This design was run with a modified .lib file in place of the original IHP SG13G2 PDK's. Gate delays, capacitances and power were changed (see the excerpt below), so these are not the results of the original IHP SG13G2. The PDK's .lef, .gds and wire RC files are unchanged.

<file path="src/rtl/mux_arb_pkg.sv">
// Shared types and helpers for the round-robin arbiter in front of the 4:1 data mux.
package mux_arb_pkg;

  localparam int N_REQ = 4;
  localparam int SEL_W = 2;

  typedef enum logic {
    IDLE  = 1'b0,
    GRANT = 1'b1
  } arb_state_t;

  function automatic logic [SEL_W-1:0] onehot_to_idx(input logic [N_REQ-1:0] oh);
    logic [SEL_W-1:0] idx;
    idx = '0;
    for (int i = 0; i < N_REQ; i++) begin
      if (oh[i]) idx = SEL_W'(i);
    end
    return idx;
  endfunction

endpackage

</file>
<file path="src/rtl/rr_pick.sv">
// Combinational round-robin picker: first set request after 'last', wrapping around to 'last' itself.
module rr_pick
  import mux_arb_pkg::*;
(
  input  logic [N_REQ-1:0] req,
  input  logic [SEL_W-1:0] last,
  output logic [N_REQ-1:0] winner,
  output logic             valid
);

  // Scan last+1 .. last+4; the 2-bit add wraps naturally, so the final probe is 'last'.
  always_comb begin
    logic [SEL_W-1:0] idx;
    winner = '0;
    valid  = 1'b0;
    idx    = '0;
    for (int i = 1; i <= N_REQ; i++) begin
      idx = last + SEL_W'(i);
      if (!valid && req[idx]) begin
        winner[idx] = 1'b1;
        valid       = 1'b1;
      end
    end
  end

endmodule

</file>
<file path="config.mk">
export PLATFORM = ihp-sg13g2
export DESIGN_NAME = rr_pick
export DESIGN_NICKNAME = d
export VERILOG_FILES = /design/src/rtl/mux_arb_pkg.sv /design/src/rtl/rr_pick.sv
export SDC_FILE = /design/constraint.sdc
export NUM_CORES = 1
export LEC_CHECK = 0
export ABC_AREA = 1
export BUFFER_PORTS_ARGS = -buffer_cell sg13g2_buf_2
export CAP_MARGIN = 25
export CORE_AREA = 18 18 81 84
export DETAILED_ROUTE_END_ITERATION = 10
export DIE_AREA = 0 0 99 102
export LIB_FILES = /design/modified/sg13g2_stdcell_typ_1p20V_25C.lib
export SYNTH_ARGS = -nofsm -noshare
export SYNTH_HDL_FRONTEND = slang
export SYNTH_SLANG_ARGS = --single-unit
</file>
<file path="constraint.sdc">
create_clock -name vclk -period 0.8
set_clock_uncertainty 0.2 [all_clocks]
set_input_delay 0.08 -clock vclk [all_inputs]
set_output_delay 0.08 -clock vclk [all_outputs]
set_load 0.02 [all_outputs]
</file>
<file path="ihp-sg13g2_excerpts/config.mk">
# Excerpt of ihp-sg13g2/config.mk
# A value set with ?= is a default, which the design's own settings replace.
export DONT_USE_CELLS += \
sg13g2_lgcp_1 \
sg13g2_sighold \
sg13g2_slgcp_1 \
sg13g2_dfrbp_2
export IO_PLACER_V ?= Metal2
export IO_PLACER_H ?= Metal3
export CORE_MARGIN ?= 17.5
export PLACE_DENSITY ?= 0.65
export MIN_ROUTING_LAYER    ?= Metal2
export MAX_ROUTING_LAYER    ?= Metal5
</file>
<file path="ihp-sg13g2_excerpts/tech.lef">
# Excerpt of ihp-sg13g2/lef/sg13g2_tech.lef
LAYER Metal2
  TYPE ROUTING ;
  DIRECTION VERTICAL ;
  PITCH 0.48 ;
  WIDTH 0.20 ;
END Metal2
LAYER Metal3
  TYPE ROUTING ;
  DIRECTION HORIZONTAL ;
  PITCH 0.42 ;
  WIDTH 0.20 ;
END Metal3
LAYER Metal4
  TYPE ROUTING ;
  DIRECTION VERTICAL ;
  PITCH 0.48 ;
  WIDTH 0.20 ;
END Metal4
LAYER Metal5
  TYPE ROUTING ;
  DIRECTION HORIZONTAL ;
  PITCH 0.42 ;
  WIDTH 0.20 ;
END Metal5
# Excerpt of ihp-sg13g2/lef/sg13g2_stdcell.lef
SITE CoreSite
  CLASS CORE ;
  SIZE 0.48 BY 3.78 ;
END CoreSite
</file>
<file path="ihp-sg13g2_excerpts/setRC.tcl">
# Excerpt of ihp-sg13g2/setRC.tcl
# kohm/um and pF/um, for estimates until the routed wires are extracted.
set_layer_rc -layer Metal2 -resistance 2.53519E-03 -capacitance 1.69121E-04
set_layer_rc -layer Metal3 -resistance 1.54329E-03 -capacitance 1.82832E-04
set_layer_rc -layer Metal4 -resistance 6.31424E-04 -capacitance 1.66454E-04
set_layer_rc -layer Metal5 -resistance 6.84051E-04 -capacitance 8.57431E-05
set_wire_rc -signal -resistance 2.07259E-03 -capacitance 1.73072E-04
set_wire_rc -clock -resistance 2.48603E-03 -capacitance 1.44812E-04
</file>
<file path="ihp-sg13g2_excerpts/modified/cells.lib">
/* Modified .lib (not the original IHP SG13G2 values) */
/* An excerpt, not the whole library; the values are the modified ones that the flow read. It holds,
   for a selection of cell families, the type with the most instances after synthesis of run 1. Some
   cells of the worst setup path after synthesis of run 1 are included. Delay tables are given for
   some arcs of that path, cut to the rows and columns near its slews and loads. Of an arc's
   conditions, only those that set its delay on the path are kept. Further tables are examples, with
   their first few index points only. Other cells, attributes and tables are omitted. */
/* /design/modified/sg13g2_stdcell_typ_1p20V_25C.lib (modified) */
library (sg13g2_stdcell_typ_1p20V_25C) {
  delay_model : table_lookup;
  capacitive_load_unit (1,pf);
  leakage_power_unit : "1pW";
  time_unit : "1ns";
  voltage_unit : "1V";
  nom_voltage : 1.2;
  power_lut_template (POWER_7x7ds1) {
    variable_1 : input_transition_time;
    variable_2 : total_output_net_capacitance;
  }
  lu_table_template (TIMING_DELAY_7x7ds1) {
    variable_1 : input_net_transition;
    variable_2 : total_output_net_capacitance;
  }
  cell (sg13g2_and2_1) {
    area : 9.072;
    cell_leakage_power : 94.9509;
    pin (X) {
      direction : "output";
      function : "(A*B)";
      timing () {
        related_pin : "A";
        timing_sense : positive_unate;
        timing_type : combinational;
        cell_rise (TIMING_DELAY_7x7ds1) {
          index_1 ("0.0186, 0.0966");
          index_2 ("0.001, 0.0234");
          values ( \
            "0.0464082, 0.0945574", \
            "0.068941, 0.117772" \
          );
        }
      }
      internal_power () {
        related_pin : "B";
        rise_power (POWER_7x7ds1) {
          index_1 ("0.0186, 0.0966, 0.174");
          index_2 ("0.001, 0.0234, 0.039");
          values ( \
            "0.011681, 0.0122827, 0.0122862", \
            "0.0113125, 0.0118511, 0.0119951", \
            "0.0112454, 0.0116943, 0.0117463" \
          );
        }
      }
    }
    pin (A) {
      direction : "input";
      capacitance : 0.00241543;
    }
    pin (B) {
      direction : "input";
      capacitance : 0.00240931;
    }
  }
  cell (sg13g2_buf_8) {
    area : 23.5872;
    cell_leakage_power : 623.421;
    pin (X) {
      direction : "output";
      function : "A";
      timing () {
        related_pin : "A";
        timing_sense : positive_unate;
        timing_type : combinational;
        cell_fall (TIMING_DELAY_7x7ds1) {
          index_1 ("0.0186, 0.0966");
          index_2 ("0.001, 0.1872, 0.312");
          values ( \
            "0.0548455, 0.111868, 0.142943", \
            "0.0871723, 0.145247, 0.176374" \
          );
        }
      }
    }
    pin (A) {
      direction : "input";
      capacitance : 0.0087371;
    }
  }
  cell (sg13g2_inv_1) {
    area : 5.4432;
    cell_leakage_power : 78.124;
    pin (Y) {
      direction : "output";
      function : "!(A)";
      timing () {
        related_pin : "A";
        timing_sense : negative_unate;
        timing_type : combinational;
        cell_rise (TIMING_DELAY_7x7ds1) {
          index_1 ("0.0186, 0.0966");
          index_2 ("0.001, 0.0234, 0.039");
          values ( \
            "0.0234438, 0.0967825, 0.146076", \
            "0.0454101, 0.145212, 0.19647" \
          );
        }
      }
    }
    pin (A) {
      direction : "input";
      capacitance : 0.00215059;
    }
  }
  cell (sg13g2_mux2_1) {
    area : 18.144;
    cell_leakage_power : 172.437;
    pin (X) {
      direction : "output";
      function : "(!S*A0)+(S*A1)";
      timing () {
        related_pin : "A0";
        timing_sense : positive_unate;
        timing_type : combinational;
        cell_rise (TIMING_DELAY_7x7ds1) {
          index_1 ("0.0186, 0.0966");
          index_2 ("0.001, 0.0234, 0.039");
          values ( \
            "0.0528785, 0.100146, 0.129856", \
            "0.0766482, 0.124138, 0.153913" \
          );
        }
      }
    }
    pin (A0) {
      direction : "input";
      capacitance : 0.00211322;
    }
    pin (A1) {
      direction : "input";
      capacitance : 0.0021923;
    }
    pin (S) {
      direction : "input";
      capacitance : 0.00383824;
    }
  }
  cell (sg13g2_nand2_1) {
    area : 7.2576;
    cell_leakage_power : 85.3079;
    pin (Y) {
      direction : "output";
      function : "!(A*B)";
      timing () {
        related_pin : "A";
        timing_sense : negative_unate;
        timing_type : combinational;
        cell_rise (TIMING_DELAY_7x7ds1) {
          index_1 ("0.0186, 0.0966");
          index_2 ("0.001, 0.0234");
          values ( \
            "0.020219, 0.0773057", \
            "0.038898, 0.115267" \
          );
        }
      }
      timing () {
        related_pin : "B";
        timing_sense : negative_unate;
        timing_type : combinational;
        cell_rise (TIMING_DELAY_7x7ds1) {
          index_1 ("0.0186, 0.0966, 0.174");
          index_2 ("0.001, 0.0234, 0.039");
          values ( \
            "0.0235664, 0.0803109, 0.118847", \
            "0.0464906, 0.118791, 0.158432", \
            "0.0586847, 0.149609, 0.193533" \
          );
        }
      }
      internal_power () {
        related_pin : "B";
        rise_power (POWER_7x7ds1) {
          index_1 ("0.0186, 0.0966, 0.174");
          index_2 ("0.001, 0.0234");
          values ( \
            "0.00295395, 0.00317737", \
            "0.00272294, 0.00297123", \
            "0.00289911, 0.00287784" \
          );
        }
      }
    }
    pin (A) {
      direction : "input";
      capacitance : 0.00216445;
    }
    pin (B) {
      direction : "input";
      capacitance : 0.00223359;
    }
  }
  cell (sg13g2_nand2_2) {
    area : 10.8864;
    pin (Y) {
      direction : "output";
      function : "!(A*B)";
      timing () {
        related_pin : "A";
        timing_sense : negative_unate;
        timing_type : combinational;
        cell_fall (TIMING_DELAY_7x7ds1) {
          index_1 ("0.0186, 0.0966");
          index_2 ("0.001, 0.0468");
          values ( \
            "0.0247055, 0.114353", \
            "0.0433111, 0.151198" \
          );
        }
      }
    }
    pin (A) {
      direction : "input";
      capacitance : 0.00419372;
    }
    pin (B) {
      direction : "input";
      capacitance : 0.00428485;
    }
  }
  cell (sg13g2_nor2_1) {
    area : 7.2576;
    cell_leakage_power : 55.5587;
    pin (Y) {
      direction : "output";
      function : "!(A+B)";
      timing () {
        related_pin : "A";
        timing_sense : negative_unate;
        timing_type : combinational;
        cell_rise (TIMING_DELAY_7x7ds1) {
          index_1 ("0.0186, 0.0966");
          index_2 ("0.001, 0.0234, 0.039");
          values ( \
            "0.0398505, 0.164271, 0.249561", \
            "0.0623301, 0.193838, 0.279415" \
          );
        }
      }
      internal_power () {
        related_pin : "B";
        rise_power (POWER_7x7ds1) {
          index_1 ("0.0186, 0.0966");
          index_2 ("0.001, 0.0234, 0.039");
          values ( \
            "0.00191086, 0.00226826, 0.00227041", \
            "0.0018395, 0.00205158, 0.00208197" \
          );
        }
      }
    }
    pin (A) {
      direction : "input";
      capacitance : 0.00319271;
    }
    pin (B) {
      direction : "input";
      capacitance : 0.00306501;
    }
  }
  cell (sg13g2_xnor2_1) {
    area : 14.5152;
    cell_leakage_power : 247.354;
    pin (Y) {
      direction : "output";
      function : "!(A^B)";
    }
    pin (A) {
      direction : "input";
      capacitance : 0.00573423;
    }
    pin (B) {
      direction : "input";
      capacitance : 0.00519008;
    }
  }
  cell (sg13g2_xor2_1) {
    area : 14.5152;
    pin (X) {
      direction : "output";
      function : "(A^B)";
      timing () {
        related_pin : "A";
        timing_sense : positive_unate;
        timing_type : combinational;
        when : "!B";
        cell_fall (TIMING_DELAY_7x7ds1) {
          index_1 ("0.0186, 0.0966, 0.174");
          index_2 ("0.001, 0.0234, 0.039");
          values ( \
            "0.0683724, 0.116368, 0.143991", \
            "0.090934, 0.139721, 0.167481", \
            "0.106098, 0.156236, 0.184188" \
          );
        }
      }
    }
    pin (A) {
      direction : "input";
      capacitance : 0.00586018;
    }
    pin (B) {
      direction : "input";
      capacitance : 0.00523832;
    }
  }
}
</file>
(results with the modified .lib)
== Word-level counts from Yosys, hierarchy flattened ==
Index checks and enable logic that the tools add are counted.
Word-level totals
  flip-flop bits (word level): 0
  input bits: 6
  output and inout bits: 5
  word-level logic and storage cells: 48
Operators by class
  $add $sub $neg: 3
  order comparisons: 8
  muxes and demuxes: 24
  bitwise operators: 3
  reduce and logical (&&, ||, !) cells: 10
Operator list (number)
  2-to-1 mux 4 bit: 4
  < comparator 2 x 3 -> 1 bit (second input constant): 4
  2-to-1 mux 1 bit: 12
  OR 4 bit: 3
  binary-select mux 1 bit (select 2 bit): 4
  demux 1 bit (select 2 bit): 4
  greater-or-equal comparator 2 x 1 -> 1 bit (second input constant): 4
  logical AND 1 bit: 7
  adder 2 bit (second input constant): 2
  logical NOT 1 bit: 3
  adder 2 x 1 -> 2 bit (second input constant): 1

== Longest topological paths before layout ==
Gate-level depths: netlist of run 1.
  depth in word-level cells: 13
  mapped depth: 10
  gate-level depth less buffers: 10

== Worst setup path before layout of run 1 ==
Ideal clock, no wire load.
  path kind: input to output
  start: in last[0]
  end: out winner[0]
  arrival time: 0.554 ns
  required time: 0.520 ns
  slack: -0.034 ns
  cell stages on the path: 9
  buffers on the path: 1
  cell sequence: buf_8 xor2_1 nand2_1 nand2_2 nand2_1 nand2_1 nand2_1 and2_1 nand2_1
On the way
  word-level cells in the longest chain between the ends: 13
  elaborated cells on any way between the ends: 47
  classes of those cells: 3 x add/sub; 8 x order compare; 23 x mux; 3 x bitwise; 10 x reduce/logical
RTL lines
  from (decl): RTL line rr_pick.sv:6  | input logic [SEL_W-1:0] last,
  parallel branches: the longest is 12 deep, another holds < comparator 2 x 3 -> 1 bit
  2-to-1 mux 4 bit (*): RTL line rr_pick.sv:19  | if (!valid && req[idx]) begin
  to (decl): RTL line rr_pick.sv:7  | output logic [N_REQ-1:0] winner,
Every way passes the cells marked *. The select of a mux whose other input is x is not followed.

== Worst setup path in the final report of run 1 ==
  start: in last[0]
  end: out winner[1]
The elaborated chain is that of the path after synthesis.

== Cells and area after synthesis of run 1, for the excerpt's cell types ==
Instances and area
  nand2_1: number 38, area of all instances 275.8 µm²
  nor2_1: number 6, area of all instances 43.5 µm²
  and2_1: number 5, area of all instances 45.4 µm²
  inv_1: number 5, area of all instances 27.2 µm²
  nand2_2: number 2, area of all instances 21.8 µm²
  buf_8: number 1, area of all instances 23.6 µm²
  mux2_1: number 1, area of all instances 18.1 µm²
  xnor2_1: number 1, area of all instances 14.5 µm²
  xor2_1: number 1, area of all instances 14.5 µm²
  types not in the excerpt (5): number 16, area of all instances 156.0 µm²
  all cells: number 76, area of all instances 640.5 µm²

== Slew, load and delay along the worst setup path after synthesis of run 1 ==
Ideal clock, no wire load.
Start of the path
  path kind: input to output
  arrival at the input port: 0.0800 ns
Arc by arc
  buf_8: arc A to X, edges fall to fall, input slew 0.0000 ns, load capacitance 0.0308 pF, cell delay 0.0562 ns
  xor2_1: arc A to X, edges fall to fall, input slew 0.0230 ns, load capacitance 0.0043 pF, cell delay 0.0767 ns
  nand2_1: arc B to Y, edges fall to rise, input slew 0.0361 ns, load capacitance 0.0043 pF, cell delay 0.0375 ns
  nand2_2: arc A to Y, edges rise to fall, input slew 0.0303 ns, load capacitance 0.0152 pF, cell delay 0.0562 ns
  nand2_1: arc A to Y, edges fall to rise, input slew 0.0519 ns, load capacitance 0.0022 pF, cell delay 0.0317 ns
  nand2_1: arc A to Y, edges rise to fall, input slew 0.0245 ns, load capacitance 0.0043 pF, cell delay 0.0408 ns
  nand2_1: arc A to Y, edges fall to rise, input slew 0.0357 ns, load capacitance 0.0024 pF, cell delay 0.0282 ns
  and2_1: arc A to X, edges rise to rise, input slew 0.0211 ns, load capacitance 0.0022 pF, cell delay 0.0497 ns
  nand2_1: arc A to Y, edges rise to fall, input slew 0.0166 ns, load capacitance 0.0200 pF, cell delay 0.0969 ns
End of the path
  arrival time: 0.5538 ns
  required time: 0.5200 ns
  slack: -0.0338 ns

(results with the modified .lib)
==> run_results.csv, run 1 <==
group,metric,value,unit
worst_setup_path,path_class,"input pin to output pin",
worst_setup_path,crit_required,0.52,ns
cts,holdBufCountCts,0,
cells_and_area,regArea,0,µm²
power_and_ir_drop,totalPowerFinal,311,µW
min_path,hold_start,"req[3]",
power_and_ir_drop,comb_power,311,µW
floorplan,rows,17,
sta,tightest_slew,0.113,ns
route,drt_pre_antenna_iters,4,
power_and_ir_drop,power.leakage,172,nW
worst_setup_path,crit_chain,"buf_16, xor2_1, nand2_1, nand2_2, nand3_1, nor2b_1, nor2_2, nand2_2, buf_8",
power_and_ir_drop,power_leader,"combinational logic",
global_route,grt_max_degree,9,
sta,whs,0.249,ns
worst_setup_path,crit_arrival,0.69,ns
worst_setup_path,cpPeakStageDelay,0.11,ns
placement,dp_cells,102,
logic_synthesis,synth.distinct_cells,14,
power_and_ir_drop,irDropWorstVdd,0.00122,V
floorplan,die_x,99,µm
sta,post-route-period-util,121,%
route,route.detailed.drc,0,
route,wirelength,1820,µm
placement,placement.cell_area,849,µm²
global_route,antenna_found_initial,0,
placement,dp_slack,-0.225,ns
logic_synthesis,postSynthCellCount,76,
cells_and_area,fill_cells,291,
min_path,hold_path_class,"input pin to output pin",
status,status,"complete, but fails checks",
job,drv_cap,0,
cells_and_area,nClkBuffers,0,
sta,hold_viol_final,0,
sta,drv_slew,0,
cells_and_area,stdcell_count,108,
cells_and_area,syn_to_final_growth,80.5,%
sta,drv_fanout,0,
floorplan,io-pin-count,11,
global_route,grt_pass1_wl,3090,µm
logic_synthesis,yosysSeqAreaShare,0,%
worst_setup_path,cp.buffers_inverters,2,
route,drt-metal2-wl,1120,µm
worst_setup_path,cpMaxStageDelayCell,"xor2_1",
cells_and_area,fin_util,28.8,%
sta,tns,-0.780,ns
sta,relSlewSlack,95.5,%
status,violations,"setup timing",
logic_synthesis,ys.warnings.count,0,
cells_and_area,seq_cell_count,0,
power_and_ir_drop,power_density,269,nW/µm²
power_and_ir_drop,p_sw,118,µW
worst_setup_path,crit_path_max_fanout,8,
route,first_iter_violations,69,
cells_and_area,fin_area,1160,µm²
sta,min_period,0.970,ns
placement,io_buffers,11,
cells_and_area,layout-drive-gt1-share,38.9,%
route,metal4_wirelength,62,µm
worst_setup_path,path_delay_family,"simple AND/OR/NAND/NOR gates",
route,wire_per_inst,16.8,µm
cells_and_area,diodes,0,
worst_setup_path,startpoint_type,"input pin",
power_and_ir_drop,netSwitchingFraction,38.0,%
power_and_ir_drop,powerSeq,0,µW
power_and_ir_drop,power.internal,193,µW
floorplan,die_h,102,µm
logic_synthesis,synth_area_per_cell,8.43,µm²
placement,place_congestion,0.455,
worst_setup_path,crit_start,"last[0]",
global_route,grt_pass1_vias,527,
power_and_ir_drop,p_seq_share,0,%
sta,finalSetupViolCount,5,
power_and_ir_drop,p_comb_share,100.0,%
sta,grt_setup_unrepaired,"yes",
logic_synthesis,synth_area,640,µm²
global_route,grt-ovfl-total,0,
sta,setup_ws,-0.170,ns
logic_synthesis,syn_nets,82,
global_route,groute.usage.overall,2.58,%
placement,dp_hpwl,1300,µm
route,detail-route-antenna-nets,0,
route,metal3_length,640,µm
floorplan,die_area,10100,µm²
route,num_vias,546,
floorplan,start_util,16.0,%
worst_setup_path,worstSetupEndpointType,"output pin",
floorplan,tap_cells,0,
worst_setup_path,crit_path_frequent_cell,"nand2_2",
sta,fmax,1030,MHz
route,via_per_inst,5.06,
cells_and_area,final_nets,116,
floorplan,core_area,4010,µm²
==> cells by family after synthesis <==
kind of cell | count (synthesis) | share of synthesized area (%)
XOR/XNOR | 2 | 4.53
buffers and inverters | 8 | 10.2
multiplexers | 1 | 2.83
AND/OR/NAND/NOR | 65 | 82.4
==> final timing paths <==
kind,end,slack (ns),depth (start not counted)
worst min-delay path,winner[3],0.25,7
worst max-delay path,winner[1],-0.17,9
==> final cells by class <==
type / instances / area [µm²] / share of cell area (%)
multi-input combinational: 68 / 653 / 56.5
inverter: 7 / 58.1 / 5.02
timing repair buffer: 33 / 445 / 38.5
==> placed cells by master, fill, tap and decap left out <==
| master | netlist | final |
|---|---|---|
| and2_2 | 0 | 1 |
| nand2_1 | 38 | 18 |
| nor2b_1 | 2 | 2 |
| mux2_1 | 1 | 1 |
| buf_8 | 1 | 10 |
| and2_1 | 5 | 4 |
| nand2_2 | 2 | 22 |
| nor2_1 | 6 | 5 |
| inv_8 | 0 | 1 |
| nor2_2 | 0 | 1 |
| inv_2 | 2 | 4 |
| buf_2 | 0 | 2 |
| nand3b_1 | 1 | 1 |
| nand3_1 | 5 | 5 |
| xor2_1 | 1 | 1 |
| buf_16 | 0 | 1 |
| inv_1 | 5 | 2 |
| xnor2_1 | 1 | 1 |
| nand4_1 | 6 | 6 |
| buf_1 | 0 | 20 |
==> routing by layer <==
layer | global-route usage (%) | vias up | part of all wire (%)
Metal4 | 0 | 0 | 3.4
Metal5 | 0 | - | 0
Metal3 | 3.23 | 12 | 35
Metal2 | 7.52 | 231 | 61
Metal1 | - | 303 | -
==> synthesized netlist by cell type, drive strengths merged <==
| cell | count | area share [%] |
|---|---|---|
| nand2 | 40 | 46 |
| inv | 7 | 6.5 |
| nand4 | 6 | 10 |
| nor2 | 6 | 6.8 |
| and2 | 5 | 7.1 |
| nand3 | 5 | 7.1 |
| nor2b | 2 | 2.8 |
| buf | 1 | 3.7 |
| mux2 | 1 | 2.8 |
| nand3b | 1 | 2.0 |
| xnor2 | 1 | 2.3 |
| xor2 | 1 | 2.3 |
==> repair_timing <==
action	4_1_cts	5_1_grt
endpoints found under the setup margin	5	5
pin swaps	15	11
setup buffers	3	3
gates resized for setup	31	7
hold endpoints to repair	0	0
==> power by group through the flow <==
stage	Combinational [mW]	Clock [mW]	Sequential (mW)
floorplan	0.135	0	0
global placement	0.204	0	0
detailed placement	0.205	0	0
CTS	0.289	0	0
global route	0.336	0	0
(Power assumes the default switching activity.)
==> inputs of run 2 (changes only) <==
Settings changed: CELL_PAD_IN_SITES_DETAIL_PLACEMENT set to 1, CELL_PAD_IN_SITES_GLOBAL_PLACEMENT set to 2, PLACE_DENSITY_LB_ADDON set to 0.1.
(results with the modified .lib)
==> run 2 against run 1 <==
Against the previous run:
- the run still ends with setup timing unresolved
- critical endpoint is now winner[3]
- critical path depth up 3
- via count shrank 3.8%
- flip-flop and latch count is the same
- utilization shrank 1.4 points
- non-clock buffer count down 3
- largest cell class unchanged
- clock-buffer cell count unchanged
- global-route usage barely moved
- critical path type unchanged
- wire length is 0.50% higher
- final cell count shrank 2.8%
- setup slack got worse by 0.0019 ns
==> run_results.csv, run 2 (same netlist as run 1, synthesis figures left out) <==
group,metric,value,unit
status,status,"complete, but fails checks",
status,violations,"setup timing",
cells_and_area,stdcell_count,105,
route,metal3_length,715,µm
placement,io_buffers,11,
cells_and_area,fin_area,1100,µm²
cells_and_area,diodes,0,
worst_setup_path,crit_path_max_fanout,6,
placement,dp_slack,-0.289,ns
sta,setup_ws,-0.172,ns
power_and_ir_drop,p_seq_share,0,%
power_and_ir_drop,totalPowerFinal,302,µW
global_route,grt-ovfl-total,0,
route,metal4_wirelength,0,µm
cells_and_area,layout-drive-gt1-share,35.2,%
power_and_ir_drop,power.leakage,166,nW
worst_setup_path,crit_required,0.52,ns
worst_setup_path,crit_arrival,0.69,ns
sta,grt_setup_unrepaired,"yes",
power_and_ir_drop,p_sw,116,µW
worst_setup_path,path_class,"input pin to output pin",
cells_and_area,mostFrequentLayoutCell,"nand2_1",
worst_setup_path,startpoint_type,"input pin",
power_and_ir_drop,power.internal,186,µW
placement,place_congestion,0.471,
route,wirelength,1830,µm
floorplan,core_area,4010,µm²
power_and_ir_drop,power_density,275,nW/µm²
sta,relSlewSlack,94.5,%
power_and_ir_drop,comb_power,302,µW
floorplan,rows,17,
route,detail-route-antenna-nets,0,
power_and_ir_drop,netSwitchingFraction,38.4,%
global_route,grt_pass1_vias,597,
global_route,grt_pass1_wl,3210,µm
job,drv_cap,0,
placement,placement.cell_area,847,µm²
power_and_ir_drop,power_leader,"combinational logic",
sta,hold_viol_final,0,
floorplan,die_h,102,µm
floorplan,die_x,99,µm
power_and_ir_drop,powerSeq,0,µW
global_route,antenna_found_initial,0,
floorplan,io-pin-count,11,
power_and_ir_drop,irDropWorstVdd,0.00250,V
cts,holdBufCountCts,0,
sta,drv_fanout,0,
sta,finalSetupViolCount,5,
cells_and_area,syn_to_final_growth,71.4,%
sta,drv_slew,0,
cells_and_area,layout_common_cells,"23 x nand2_1, 17 x nand2_2, 15 x buf_1",
floorplan,start_util,16.0,%
worst_setup_path,worstSetupEndpointType,"output pin",
route,route.detailed.drc,0,
route,drt-metal2-wl,1110,µm
sta,post-route-period-util,121,%
cells_and_area,regArea,0,µm²
sta,min_period,0.972,ns
cells_and_area,final_nets,113,
cells_and_area,nClkBuffers,0,
sta,fmax,1030,MHz
global_route,grt_max_degree,8,
min_path,hold_path_class,"input pin to output pin",
route,wire_per_inst,17.4,µm
power_and_ir_drop,p_comb_share,100.0,%
floorplan,tap_cells,0,
sta,tns,-0.770,ns
route,drt_pre_antenna_iters,3,
placement,dp_hpwl,1510,µm
route,first_iter_violations,17,
placement,dp_cells,101,
global_route,groute.usage.overall,2.60,%
floorplan,die_area,10100,µm²
cells_and_area,seq_cell_count,0,
route,num_vias,525,
route,via_per_inst,5.00,
sta,tightest_slew,0.138,ns
run 2: path summary, 6_finish.rpt:
path	startpoint	end	slack (ns)	cells after the start
hold / removal	req[3]	winner[3]	0.25	7
setup / recovery	last[0]	winner[3]	-0.17	12
run 2: worst max-delay path, cell delays in order:
cell     delay (ns)
buf_16         0.06
buf_16         0.06
nand2_2        0.03
nand2_2        0.04
nand2_2        0.03
nand2_2        0.07
buf_1          0.08
nand3_1        0.03
nand2_1        0.04
nor2_1         0.06
nand2_2        0.05
buf_8          0.07
run 2: layout make-up:
type                       count  area, µm²
fill                         328       2910
multi-input combinational     68        631
timing repair buffer          30        410
inverter                       7       56.2
run 2: power by group through the flow:
stage	Clock, mW	Sequential, mW	Combinational, mW
after global routing	0	0	0.329
after detailed placement	0	0	0.212
after CTS	0	0	0.289
after floorplan	0	0	0.135
after global placement	0	0	0.214
run 2: metrics by stage:
stage                     hold WS (ns)  util (%)
final                            0.247      27.4
after global routing             0.270      27.4
after CTS                        0.256      26.2
after detailed placement         0.286      21.1
after global placement           0.288      21.1
after floorplan                 0.0934         -
run 2: what timing repair did:
action | in CTS | in global routing
setup endpoints to repair | 5 | 5
setup buffers | 2 | 2
gates resized for setup | 24 | 7
pin swaps | 14 | 6
run 2: routing by layer:
| metal | GRT usage, % | part of all wire, % |
|---|---|---|
| Metal4 | 0 | 0 |
| Metal2 | 6.72 | 61 |
| Metal5 | 0 | 0 |
| Metal3 | 3.94 | 39 |
==> inputs of run 3 (changes only) <==
--- a/config.mk
+++ b/config.mk
@@ -8,3 +8,3 @@
 export ABC_AREA = 1
-export BUFFER_PORTS_ARGS = -buffer_cell sg13g2_buf_2
+export BUFFER_PORTS_ARGS = -buffer_cell sg13g2_buf_1
 export CAP_MARGIN = 25
==> constraint.sdc (replaced) <==
create_clock -name vclk -period 0.8
set_clock_uncertainty 0.2 [all_clocks]
set_input_delay 0.12 -clock vclk [all_inputs]
set_output_delay 0.12 -clock vclk [all_outputs]
set_load 0.02 [all_outputs]
(results with the modified .lib)
==> run 3 against run 2 <==
Against the previous run:
- the flow still finishes with violations (setup timing)
- combinational power fell by 5%
- flip-flop and latch count did not move
- die area did not move
- via count rose by 0.95%
- utilization fell by 1.1 points
- highest routed layer is now Metal4
==> run_results.csv, run 3 (same netlist as run 1, synthesis figures left out) <==
group,metric,value,unit
cells_and_area,multiInputGateArea,624,µm²
route,detail-route-antenna-nets,0,
global_route,grt_max_degree,8,
power_and_ir_drop,power.internal,174,µW
sta,relSlewSlack,95.2,%
global_route,groute.usage.overall,2.54,%
floorplan,tap_cells,0,
placement,placement.cell_area,816,µm²
cells_and_area,fin_area,1050,µm²
floorplan,start_util,16.0,%
global_route,antenna_found_initial,0,
floorplan,io-pin-count,11,
sta,hold_viol_final,0,
route,wirelength,1830,µm
sta,drv_slew,0,
cells_and_area,layout-drive-gt1-share,28.8,%
sta,whs,0.351,ns
floorplan,rows,17,
cells_and_area,fill_cells,333,
cells_and_area,mostFrequentLayoutCell,"nand2_1",
worst_setup_path,startpoint_type,"input pin",
sta,min_period,1.11,ns
power_and_ir_drop,comb_power,287,µW
job,drv_cap,0,
floorplan,die_area,10100,µm²
floorplan,die_h,102,µm
power_and_ir_drop,p_comb_share,99.9,%
status,status,"complete, but fails checks",
sta,tightest_slew,0.119,ns
power_and_ir_drop,power_leader,"combinational logic",
cells_and_area,nClkBuffers,0,
global_route,grt_pass1_wl,3100,µm
route,route.detailed.drc,0,
cells_and_area,final_nets,112,
sta,drv_fanout,0,
cells_and_area,diodes,0,
global_route,grt-ovfl-total,0,
sta,setup_ws,-0.313,ns
sta,fmax,898,MHz
worst_setup_path,path_class,"input pin to output pin",
floorplan,die_x,99,µm
sta,post-route-period-util,139,%
worst_setup_path,cp.buffers_inverters,4,
route,wire_per_inst,17.6,µm
global_route,grt_pass1_vias,558,
worst_setup_path,cpMaxStageDelayCell,"nand3_1",
power_and_ir_drop,netSwitchingFraction,39.4,%
power_and_ir_drop,irDropWorstVdd,0.00237,V
worst_setup_path,path_delay_family,"simple AND/OR/NAND/NOR gates",
route,num_vias,530,
power_and_ir_drop,power.leakage,167,nW
power_and_ir_drop,p_sw,113,µW
status,violations,"setup timing",
route,first_iter_violations,14,
worst_setup_path,crit_arrival,0.79,ns
placement,place_congestion,0.471,
cts,holdBufCountCts,0,
power_and_ir_drop,totalPowerFinal,287,µW
worst_setup_path,worstSetupEndpointType,"output pin",
power_and_ir_drop,p_seq_share,0,%
floorplan,core_area,4010,µm²
power_and_ir_drop,powerSeq,0,µW
worst_setup_path,crit_path_max_fanout,5,
worst_setup_path,cpPeakStageDelay,0.10,ns
worst_setup_path,crit_chain,"buf_16, buf_16, nand2_1, nand3_1, nand2_2, nand3_1, buf_1, nor2b_1, nor2_1, nand2_2, buf_8",
worst_setup_path,crit_required,0.48,ns
cells_and_area,regArea,0,µm²
sta,finalSetupViolCount,5,
min_path,hold_path_class,"input pin to output pin",
cells_and_area,syn_to_final_growth,64.3,%
placement,dp_slack,-0.378,ns
cells_and_area,layout_common_cells,"26 x nand2_1, 18 x buf_1, 14 x nand2_2",
placement,io_buffers,11,
route,via_per_inst,5.10,
placement,dp_hpwl,1530,µm
route,drt_pre_antenna_iters,4,
sta,grt_setup_unrepaired,"yes",
power_and_ir_drop,power_density,273,nW/µm²
sta,tns,-1.32,ns
cells_and_area,seq_cell_count,0,
## run 3: layout make-up
type                            count  share of cell area [%]
Multi-Input combinational cell     68                    59.3
Inverter                            7                    4.48
Timing Repair Buffer               29                    36.2
## run 3: what timing repair did
action / 4_1_cts / 5_1_grt
setup buffers: 2 / 3
setup endpoints to repair: 5 / 5
gates cloned: 0 / 0
resized for setup: 26 / 4
pin swaps: 8 / 7
## run 3: metal layers
layer	track usage (%)	routed length (µm)
Metal2	7.19	1170
Metal3	3.38	656
Metal4	0	5
Metal5	0	0
## run 3: worst paths after layout
path | to | cells after the start | slack [ns] | startpoint
min | winner[3] | 7 | 0.35 | req[3]
max | winner[3] | 11 | -0.31 | last[0]
## run 3: through the flow
step / utilization, % / cells
2_1_floorplan: - / 76
3_3_place_gp: 20.4 / 99
3_5_place_dp: 20.4 / 99
4_1_cts: 25.4 / 101
5_1_grt: 26.2 / 104
6_report: 26.2 / 104
## run 3: power by group through the flow
stage	clock, mW	combinational, mW	sequential, mW
after floorplan	0	0.137	0
after global placement	0	0.197	0
after detailed placement	0	0.196	0
after CTS	0	0.276	0
after global routing	0	0.312	0
